### config.mk
export PLATFORM = ihp-sg13g2
export DESIGN_NAME = hack_cpu_mc
export DESIGN_NICKNAME = d
export VERILOG_FILES = /design/src/rtl/hack_cpu_mc.sv
export SDC_FILE = /design/constraint.sdc
export NUM_CORES = 1
export LEC_CHECK = 0
export ABC_AREA = 1
export ABC_CLOCK_PERIOD_IN_PS = 4100
export BUFFER_PORTS_ARGS = -buffer_cell sg13g2_buf_2
export CORE_MARGIN = 22
export CORE_UTILIZATION = 60
export CTS_CLUSTER_SIZE = 8
export DETAILED_ROUTE_END_ITERATION = 8
export GPL_TIMING_DRIVEN = 0
export PLACE_DENSITY_LB_ADDON = 0.05
export SLEW_MARGIN = 20
export SYNTH_ARGS = -nofsm -noshare
export SYNTH_HDL_FRONTEND = slang
export SYNTH_SLANG_ARGS = --single-unit
### constraint.sdc
create_clock -name clock -period 4.1 [get_ports clock]
set_input_delay 0.615 -clock clock [delete_from_list [all_inputs] [get_ports clock]]
set_output_delay 0.615 -clock clock [all_outputs]
set_load 0.005 [all_outputs]
### src/rtl/hack_cpu_mc.sv
// Multi-cycle Hack CPU with request/ready fetch and data-memory handshakes.
// Optional self-loop halt detection is enabled by defining HACK_CPU_HALT_DETECT_EN.
module hack_cpu_mc #(
  parameter int WIDTH  = 16,
  parameter int ADDR_W = 15
) (
  input  logic              clock,
  input  logic              reset,
  output logic              instr_req,
  output logic [ADDR_W-1:0] instr_addr,
  input  logic              instr_valid,
  input  logic [WIDTH-1:0]  instruction,
  output logic              mem_re,
  output logic              mem_we,
  output logic [ADDR_W-1:0] mem_addr,
  output logic [WIDTH-1:0]  mem_wdata,
  input  logic              mem_ready,
  input  logic [WIDTH-1:0]  mem_rdata,
  output logic [ADDR_W-1:0] pc,
  output logic              halted
);

  localparam logic [2:0] S_FETCH  = 3'd0;
  localparam logic [2:0] S_MREAD  = 3'd1;
  localparam logic [2:0] S_EXEC   = 3'd2;
  localparam logic [2:0] S_MWRITE = 3'd3;
  localparam logic [2:0] S_HALT   = 3'd4;

  logic [2:0]        state_q, state_d;
  logic [ADDR_W-1:0] pc_q, pc_d, maddr_q, maddr_d;
  logic [WIDTH-1:0]  a_q, a_d, d_q, d_d, ir_q, ir_d, m_q, m_d, wdata_q, wdata_d;
  logic [WIDTH-1:0]  alu_out;
  logic [ADDR_W-1:0] pc_inc;
  logic              is_c, zr, ng, taken;

  function automatic logic [WIDTH-1:0] hack_alu(input logic [WIDTH-1:0] x,
                                                input logic [WIDTH-1:0] y,
                                                input logic [5:0]       c);
    logic [WIDTH-1:0] xs, ys, r;
    xs = c[5] ? '0 : x;
    if (c[4]) xs = ~xs;
    ys = c[3] ? '0 : y;
    if (c[2]) ys = ~ys;
    r = c[1] ? (xs + ys) : (xs & ys);
    if (c[0]) r = ~r;
    return r;
  endfunction

  assign is_c    = ir_q[WIDTH-1];
  assign alu_out = hack_alu(d_q, ir_q[12] ? m_q : a_q, ir_q[11:6]);
  assign zr      = (alu_out == '0);
  assign ng      = alu_out[WIDTH-1];
  assign taken   = is_c & ((ir_q[2] & ng) | (ir_q[1] & zr) | (ir_q[0] & ~zr & ~ng));
  assign pc_inc  = pc_q + ADDR_W'(1);

  always_comb begin
    state_d = state_q;
    pc_d    = pc_q;
    a_d     = a_q;
    d_d     = d_q;
    ir_d    = ir_q;
    m_d     = m_q;
    wdata_d = wdata_q;
    maddr_d = maddr_q;
    case (state_q)
      S_FETCH: begin
        if (instr_valid) begin
          ir_d    = instruction;
          maddr_d = a_q[ADDR_W-1:0];
          state_d = (instruction[WIDTH-1] && instruction[12]) ? S_MREAD : S_EXEC;
        end
      end
      S_MREAD: begin
        if (mem_ready) begin
          m_d     = mem_rdata;
          state_d = S_EXEC;
        end
      end
      S_EXEC: begin
        if (!is_c) begin
          a_d     = {1'b0, ir_q[WIDTH-2:0]};
          pc_d    = pc_inc;
          state_d = S_FETCH;
        end else begin
          if (ir_q[5]) a_d = alu_out;
          if (ir_q[4]) d_d = alu_out;
          // Address and target both come from the A value before this commit.
          wdata_d = alu_out;
          maddr_d = a_q[ADDR_W-1:0];
          pc_d    = taken ? a_q[ADDR_W-1:0] : pc_inc;
          if (ir_q[3]) state_d = S_MWRITE;
`ifdef HACK_CPU_HALT_DETECT_EN
          else if (taken && (a_q[ADDR_W-1:0] == pc_q)) state_d = S_HALT;
`endif
          else state_d = S_FETCH;
        end
      end
      S_MWRITE: begin
        if (mem_ready) state_d = S_FETCH;
      end
      S_HALT:  state_d = S_HALT;
      default: state_d = S_FETCH;
    endcase
  end

  always_ff @(posedge clock) begin
    if (reset) begin
      state_q <= S_FETCH;
      pc_q    <= '0;
      a_q     <= '0;
      d_q     <= '0;
      ir_q    <= '0;
      m_q     <= '0;
      wdata_q <= '0;
      maddr_q <= '0;
    end else begin
      state_q <= state_d;
      pc_q    <= pc_d;
      a_q     <= a_d;
      d_q     <= d_d;
      ir_q    <= ir_d;
      m_q     <= m_d;
      wdata_q <= wdata_d;
      maddr_q <= maddr_d;
    end
  end

  // Requests are pure state decodes, forced low while reset is held.
  assign instr_req  = ~reset & (state_q == S_FETCH);
  assign mem_re     = ~reset & (state_q == S_MREAD);
  assign mem_we     = ~reset & (state_q == S_MWRITE);
  assign instr_addr = pc_q;
  assign pc         = pc_q;
  assign mem_addr   = maddr_q;
  assign mem_wdata  = wdata_q;
`ifdef HACK_CPU_HALT_DETECT_EN
  assign halted     = ~reset & (state_q == S_HALT);
`else
  assign halted     = 1'b0;
`endif

endmodule

Yosys cells after proc, flatten, opt, wreduce, memory -nomap -nowiden
Index checks and enable logic that the tools add are counted.
{"block": "totals", "regBits": 113, "in_bits": 36, "out_inout_bits": 65, "elab_cells": 68}
{"block": "classes", "n_addsub": 2, "eq_ne": 9, "muxes": 21, "bitwise": 17, "n_reduce_logical": 11}
{"op": "16-bit two-way mux", "n": 9}
{"op": "15-bit two-way mux", "n": 4}
{"op": "16-bit inverter", "n": 3}
{"op": "15-bit case mux with 2 select lines", "n": 1}
{"op": "16-bit adder", "n": 1}
{"op": "16-bit bitwise AND", "n": 1}
{"op": "16-bit zero test", "n": 1}
{"op": "15-bit by 1-bit adder with 15-bit output, second input constant", "n": 1}
{"op": "3-bit case mux with 5 select lines", "n": 1}
{"op": "2-bit inequality test, second input constant", "n": 5}
{"op": "3-bit two-way mux", "n": 3}
{"op": "3-bit AND reduction", "n": 3}
{"op": "1-bit bitwise AND", "n": 8}
{"op": "2-bit AND reduction", "n": 4}
{"op": "3-bit by 2-bit equality test with 1-bit output, second input constant", "n": 2}
{"op": "2-bit two-way mux", "n": 3}
{"op": "3-bit by 1-bit equality test with 1-bit output, second input constant", "n": 1}
{"op": "3-bit equality test, second input constant", "n": 1}
{"op": "3-bit zero test", "n": 1}
{"op": "1-bit inverter", "n": 3}
{"op": "1-bit OR", "n": 2}
{"op": "2-bit nonzero test", "n": 1}
{"op": "1-bit logical AND", "n": 1}

Logic depth before layout (Yosys ltp)
Gate-level depths: netlist (run 1).
{"block": "logic_depth", "ltp_word": 16, "mapped_depth": 37, "depth_no_buf": 35}

Worst setup path before layout (run 1)
OpenSTA, ideal clock, no wires.
{"block": "synth_path", "path_kind": "reg-to-reg", "from": "register ir_q[12]", "to": "register pc_q[1], in the netlist instr_addr[1]", "setup_ps": 126, "arrival_ps": 2356, "setup_slack_ps": 1618, "path_stages_with_launch": 30, "path_buffers": 2, "synth_period_minus_slack_ps": 2482, "path_cell_list": "dfrbpq_1 -> buf_8 -> nor2_2 -> nor2_2 -> nand2_2 -> nand2_2 -> nand3_1 -> o21ai_1 -> nand2_2 -> nand2_2 -> nand3_1 -> nand2_2 -> nand2_2 -> nand2_1 -> xnor2_1 -> a21oi_1 -> xnor2_1 -> nand3_1 -> nor2_2 -> nand2_1 -> nor3_2 -> nand2_2 -> o21ai_1 -> nand2_2 -> nand2_2 -> nand2_2 -> buf_4 -> nand2_1 -> nand3_1 -> a21oi_1"}
{"block": "synth_via", "elab_chain_len": 16}
{"element": "start, declared", "line_no": "31", "text": "logic [WIDTH-1:0] a_q, a_d, d_q, d_d, ir_q, ir_d, m_q, m_d, wdata_q, wdata_d;"}
{"element": "start signal, assigned", "line_no": "121", "text": "ir_q <= ir_d;"}
{"element": "16-bit two-way mux *", "line_no": "50", "text": "assign alu_out = hack_alu(d_q, ir_q[12] ? m_q : a_q, ir_q[11:6]);"}
{"element": "16-bit two-way mux *", "line_no": "42", "text": "ys = c[3] ? '0 : y;"}
{"element": "16-bit inverter", "line_no": "43", "text": "if (c[2]) ys = ~ys;"}
{"element": "16-bit two-way mux *", "line_no": "43"}
{"element": "16-bit adder / 16-bit bitwise AND (equally long branches)", "line_no": "44", "text": "r = c[1] ? (xs + ys) : (xs & ys);"}
{"element": "16-bit two-way mux *", "line_no": "44"}
{"element": "16-bit inverter", "line_no": "45", "text": "if (c[0]) r = ~r;"}
{"element": "16-bit two-way mux *", "line_no": "45"}
{"element": "16-bit zero test", "line_no": "51", "text": "assign zr = (alu_out == '0);"}
{"element": "1-bit inverter", "line_no": "53", "text": "assign taken = is_c & ((ir_q[2] & ng) | (ir_q[1] & zr) | (ir_q[0] & ~zr & ~ng));"}
{"element": "1-bit bitwise AND (2 in a row)", "line_no": "53"}
{"element": "1-bit OR *", "line_no": "53"}
{"element": "1-bit bitwise AND *", "line_no": "53"}
{"element": "15-bit two-way mux *", "line_no": "90", "text": "pc_d = taken ? a_q[ADDR_W-1:0] : pc_inc;"}
{"element": "15-bit two-way mux *", "line_no": "80", "text": "if (!is_c) begin"}
{"element": "end signal, assigned", "line_no": "118", "text": "pc_q <= pc_d;"}
{"element": "end, declared", "line_no": "30", "text": "logic [ADDR_W-1:0] pc_q, pc_d, maddr_q, maddr_d;"}
Every way passes the cells marked *; elsewhere a longest branch is shown, timed or not.
A chain may end at the register's enable or synchronous reset.

Worst setup path in the final report (run 1)
{"block": "layout_path", "from": "register ir_q[8]", "to": "register pc_q[2], in the netlist instr_addr[2]"}
{"block": "layout_via", "elab_chain_len": 13}
{"element": "16-bit two-way mux *", "line_no": "43"}
{"element": "16-bit adder / 16-bit bitwise AND (equally long branches)", "line_no": "44"}
{"element": "16-bit two-way mux *", "line_no": "44"}
{"element": "16-bit inverter", "line_no": "45"}
{"element": "16-bit two-way mux *", "line_no": "45"}
{"element": "16-bit zero test", "line_no": "51"}
{"element": "1-bit inverter", "line_no": "53"}
{"element": "1-bit bitwise AND (2 in a row)", "line_no": "53"}
{"element": "1-bit OR *", "line_no": "53"}
{"element": "1-bit bitwise AND *", "line_no": "53"}
{"element": "15-bit two-way mux *", "line_no": "90"}
{"element": "15-bit two-way mux *", "line_no": "80"}
Marked as above.

==> results of run 1 <==
state kept, by name, summed over array words and instances, names as in the netlist:
| signal | count |
|---|---|
| instr_addr | 15 |
| mem_addr | 15 |
| a_q | 16 |
| m_q | 16 |
| ir_q | 16 |
| mem_wdata | 16 |
| state_q | 3 |
| d_q | 16 |
synth_stat cells:
| cell | number | area, sq um |
|---|---|---|
| nor2_2 | 3 | 32.7 |
| nor3_2 | 1 | 16.3 |
| tiehi | 1 | 7.26 |
| buf_4 | 2 | 29.0 |
| a22oi_1 | 1 | 10.8 |
| nor2b_1 | 2 | 18.1 |
| dfrbpq_1 | 113 | 5540 |
| nand2_1 | 125 | 907 |
| inv_4 | 1 | 10.9 |
| and3_1 | 1 | 12.7 |
| nand3b_1 | 1 | 12.7 |
| xnor2_1 | 60 | 871 |
| inv_1 | 97 | 528 |
| and2_1 | 5 | 45.4 |
| nand2_2 | 20 | 218 |
| a221oi_1 | 8 | 116 |
| nor3_1 | 5 | 45.4 |
| nand2b_1 | 5 | 45.4 |
| buf_2 | 5 | 45.4 |
| a21oi_1 | 141 | 1280 |
| nor4_1 | 1 | 10.9 |
| buf_8 | 5 | 118 |
| tielo | 1 | 7.26 |
| or2_1 | 4 | 36.3 |
| buf_1 | 63 | 457 |
| nor2_1 | 31 | 225 |
| nand3_1 | 59 | 535 |
| o21ai_1 | 116 | 1050 |
| inv_2 | 2 | 14.5 |
| xor2_1 | 9 | 131 |
tightest hold or removal path, cell delays in order (launching register included):
cell	delay [ns]
dfrbpq_1	0.16
inv_1	0.05
a21oi_1	0.06
where the power goes:
group	internal, mW	total (mW)	switching, mW
combinational	0.274	0.800	0.525
clock	1.17	1.65	0.481
sequential	1.63	1.68	0.0423
logic make-up (layout without fill, tap and decap cells):
kind of cell,count (synthesis),after routing,share of synthesized area
flip-flops,113,113,0.447
AND/OR/NAND/NOR,263,263,0.175
other,2,114,0.00117
AO/OA/AOI/OAI,266,266,0.199
XOR/XNOR,69,69,0.0809
buffers and inverters,175,390,0.0972
worst max path at each step:
| stage | slack, ns | depth (start not counted) | to |
|---|---|---|---|
| 4_1_cts | 0.35 | 31 | instr_addr[1] |
| 2_1_floorplan | 1.62 | 29 | instr_addr[1] |
| 5_1_grt | 0.04 | 31 | instr_addr[1] |
| 3_5_place_dp | 0.41 | 31 | instr_addr[2] |
| 6_report | 0.27 | 31 | instr_addr[2] |
| 3_3_place_gp | 1.08 | 26 | instr_addr[6] |
metrics by stage:
stage	util	power, mW	setup WS [ns]	hold slack [ns]
after floorplan	-	2.19	1.62	0.267
final	0.799	4.12	0.270	0.296
after detailed placement	0.720	2.46	0.412	0.290
after global routing	0.799	4.27	0.0439	0.304
after CTS	0.799	4.10	0.346	0.296
after global placement	0.701	2.41	1.08	0.287
cell type report:
cell class,count,area (sq um),share of cell area
tie,114,827,0.0516
clock buffer,49,1500,0.0937
clock inverter,15,81.6,0.00509
timing repair buffer,151,1270,0.0794
sequential,113,5540,0.345
buffer,75,650,0.0405
inverter,100,553,0.0345
multi-input combinational,598,5620,0.350
layer usage:
metal / GRT usage / up-vias
Metal1: - / 3509
Metal2: 0.279 / 3082
Metal3: 0.199 / 218
Metal4: 0.00479 / 6
Metal5: 0 / -
==> metrics.cfg, run 1 <==
[global_routing]
track_usage=0.118
overflow=0
antenna_found_initial=0
grt_first_pass_wirelength_mm=47.5
grt_pass1_vias=6894
grt_max_degree=17

[sta]
slew-limit-headroom=0.850
finalHoldViolations=0
setup_viol=0
max_freq_mhz=261
layout_min_cycle_time_ns=3.83
fin_crit_sh=0.934
drv_fanout=1
worstMarginPinSlew_ns=0.376
setup-tns-final_ns=0
rsz0062_at_grt=no
finalMaxSlewViolations=0
skew_ns=0.0104

[clock_tree]
clock-root-buffer=buf_8
cts_htree_levels=5
post_cts.repair.setup_buffers=0
hold_buffers=0
ctsResizeCount=0
cts_tree=done
clk_latency_ns=0.37
cts_buffers=49
cts_max_path_buffers=3
cts.clk_slew.worst_paths_ns=0.02
cts.sinks=113

[route]
metal3_length_mm=15.0
ant_nets=0
drtIter0Drc=494
routed_wl_mm=31.2
wl_metal4_mm=1.26
viasPerCell=5.61
wl_per_cell_um=25.7
highest_layer=Metal5
metal2Wirelength_mm=14.9
drc=0
vias=6815
dr.pass1.iters=4

[placed_design]
gp_congestion=0.540
dp_hpwl_mm=24.1
dpl_cell_area_sq_um=14500
portBuffers=98
dp.cells=1151

[min_path]
hold_depth=2
whs_endpoint=m_q[7]
hp-class=register to register
min_from=m_q[7]

[final_layout]
drive_gt1_frac=0.153
final_common_cell=a21oi_1
final_cells=1215
area_growth_pct=29.7
fin_area_sq_um=16000
final_cell_mix=a21oi_1, nand2_1, buf_1, o21ai_1
diodes=0
n_fill_cell=878
fin_nets=1238

[synth]
yosys_warnings=1
synth_area_sq_um=12400
ys_seq_area_frac=0.447
synth_seq_cells=113
syn_avg_cell_area_sq_um=13.9
ys_types=30
netlist_instances=888

[critical_path]
cp-start-kind=register
ff2ff_setup_slack_ns=0.27
slowest_stage=xor2_1
setup.worst_path.start=ir_q[8]
reg2regPathDepth=31
worstReg2RegStart=ir_q[8]
critPathMaxFanout=8
r2r-end=instr_addr[2]
cp_num_buf_inv=7
crit_path_end_kind=register
crit_top_cell=nand2_2
worst_ep_required_time_ns=4.33
worstSetupPathType=register to register
path_delay_family=simple AND/OR/NAND/NOR gates
cp.arrival_ns=4.06
slowest_delay_ns=0.33

[die]
die_w_um=188
nWellTaps=0
rows=37
design.portCount=101
die_area_sq_um=35200
core_sq_um=20100
fp.dieH_um=188
start_util=0.616

[pwr]
leakage_nw=358
ir_drop_v=0.00274
p_per_area_nw_per_um2=257

[run]
cap_violations=0

[run_status]
violations=fanout limit
outcome=complete, but fails checks

(Power assumes the default switching activity.)
==> run 2: changes to the inputs <==
--- a/config.mk
+++ b/config.mk
@@ -10,6 +10,7 @@
 export BUFFER_PORTS_ARGS = -buffer_cell sg13g2_buf_2
 export CORE_MARGIN = 22
 export CORE_UTILIZATION = 60
+export CTS_BUF_LIST = sg13g2_buf_8
 export CTS_CLUSTER_SIZE = 8
 export DETAILED_ROUTE_END_ITERATION = 8
 export GPL_TIMING_DRIVEN = 0
==> run 2 against run 1 <==
  * The flow still finishes with violations (fanout limit)
  * Critical path depth unchanged
  * Core utilization is 1.7 points lower
  * Clock skew fell by 0.0031 ns
  * Routed wire length decreased by 2.0%
  * Critical endpoint unchanged
  * Largest cell class unchanged
==> metrics.cfg, run 2 (same netlist as run 1, synthesis figures left out) <==
[final_layout]
fin_nets=1238
drive_gt1_frac=0.153
n_fill_cell=913
area_growth_pct=26.9
fin_area_sq_um=15700
final_cells=1215
diodes=0
fin_util=0.782
final_common_cell=a21oi_1
final_cell_mix=a21oi_1, nand2_1, buf_1, o21ai_1

[die]
rows=37
die_area_sq_um=35200
die_w_um=188
nWellTaps=0
fp.dieH_um=188
core_sq_um=20100
design.portCount=101
start_util=0.616

[global_routing]
track_usage=0.116
overflow=0
antenna_found_initial=0
grt_pass1_vias=6862
grt_max_degree=17
grt_first_pass_wirelength_mm=46.8

[route]
metal3_length_mm=14.7
wl_per_cell_um=25.2
dr.pass1.iters=5
wl_metal4_mm=1.35
ant_nets=0
viasPerCell=5.58
metal2Wirelength_mm=14.4
vias=6776
routed_wl_mm=30.6
drtIter0Drc=481
drc=0

[critical_path]
cp_num_buf_inv=7
cp-start-kind=register
crit_cells=31
path_delay_family=simple AND/OR/NAND/NOR gates
worstSetupPathType=register to register
critPathMaxFanout=8
cp.arrival_ns=3.96
worst_ep_required_time_ns=4.26
slowest_delay_ns=0.33
crit_path_end_kind=register
crit_top_cell=nand2_2
reg2regPathDepth=31
slowest_stage=xor2_1

[run]
cap_violations=0

[clock_tree]
clk_latency_ns=0.30
hold_buffers=0
cts_htree_levels=5
clock-root-buffer=buf_8
cts.clk_slew.worst_paths_ns=0.02
cts.sinks=113
cts_buffers=49
cts_tree=done
cts_max_path_buffers=3
ctsResizeCount=0
post_cts.repair.setup_buffers=0

[sta]
finalMaxSlewViolations=0
worstMarginPinSlew_ns=0.366
rsz0062_at_grt=no
holdWs_ns=0.296
finalHoldViolations=0
drv_fanout=1
skew_ns=0.00737
max_freq_mhz=263
setup_ws_ns=0.303
setup_viol=0
slew-limit-headroom=0.854
setup-tns-final_ns=0
fin_crit_sh=0.926
layout_min_cycle_time_ns=3.80

[placed_design]
dpl_cell_area_sq_um=14500
portBuffers=98
gp_congestion=0.540
dp_slack_ns=0.412
dp_hpwl_mm=24.1
dp.cells=1151

[pwr]
ir_drop_v=0.00335
leakage_nw=366
p_per_area_nw_per_um2=241
power_mw=3.78

[run_status]
violations=fanout limit
outcome=complete, but fails checks

[min_path]
hp-class=register to register
hold_depth=2

[run 2: cell count changes in the layout (fill, tap and decap cells not counted)]
| cell | change |
|---|---|
| buf_16 | -16 |
| buf_8 | +16 |
[run 2: path summary, 6_finish.rpt]
| check | from | to | slack [ns] |
|---|---|---|---|
| worst max register to register | ir_q[8] | instr_addr[2] | 0.30 |
| worst min-delay path | m_q[7] | m_q[7] | 0.30 |
| worst max-delay path | ir_q[8] | instr_addr[2] | 0.30 |
| worst min register to register | m_q[7] | m_q[7] | 0.30 |
[run 2: worst reg2reg max path: cells and delay by family, from the launching register on]
family          cells  stage delay (ns)
compound gates      3             0.46
xor+xnor            1             0.33
buf+inv             7             0.92
flops               1             0.18
simple gates       20             1.80
[run 2: per-layer routing]
metal | part of all wire | up-vias | track usage
Metal3 | 0.48 | 235 | 0.199
Metal2 | 0.47 | 3010 | 0.269
Metal4 | 0.044 | 16 | 0.00390
Metal1 | - | 3515 | -
Metal5 | 0.0045 | - | 0
[run 2: area by class of cell]
class                           instances  area [sq um]  area share
Buffer                                 75           650      0.0414
Clock buffer                           49          1160      0.0736
Clock inverter                         15          81.6     0.00520
Inverter                              100           553      0.0353
Multi-Input combinational cell        598          5620       0.358
Sequential cell                       113          5540       0.353
Tie cell                              114           827      0.0527
Timing Repair Buffer                  151          1270      0.0811
[run 2: where the power goes]
part / switching, mW / internal [mW] / total (mW)
clock: 0.433 / 0.883 / 1.32
combinational: 0.518 / 0.274 / 0.793
sequential: 0.0422 / 1.63 / 1.68
total: 0.993 / 2.79 / 3.78
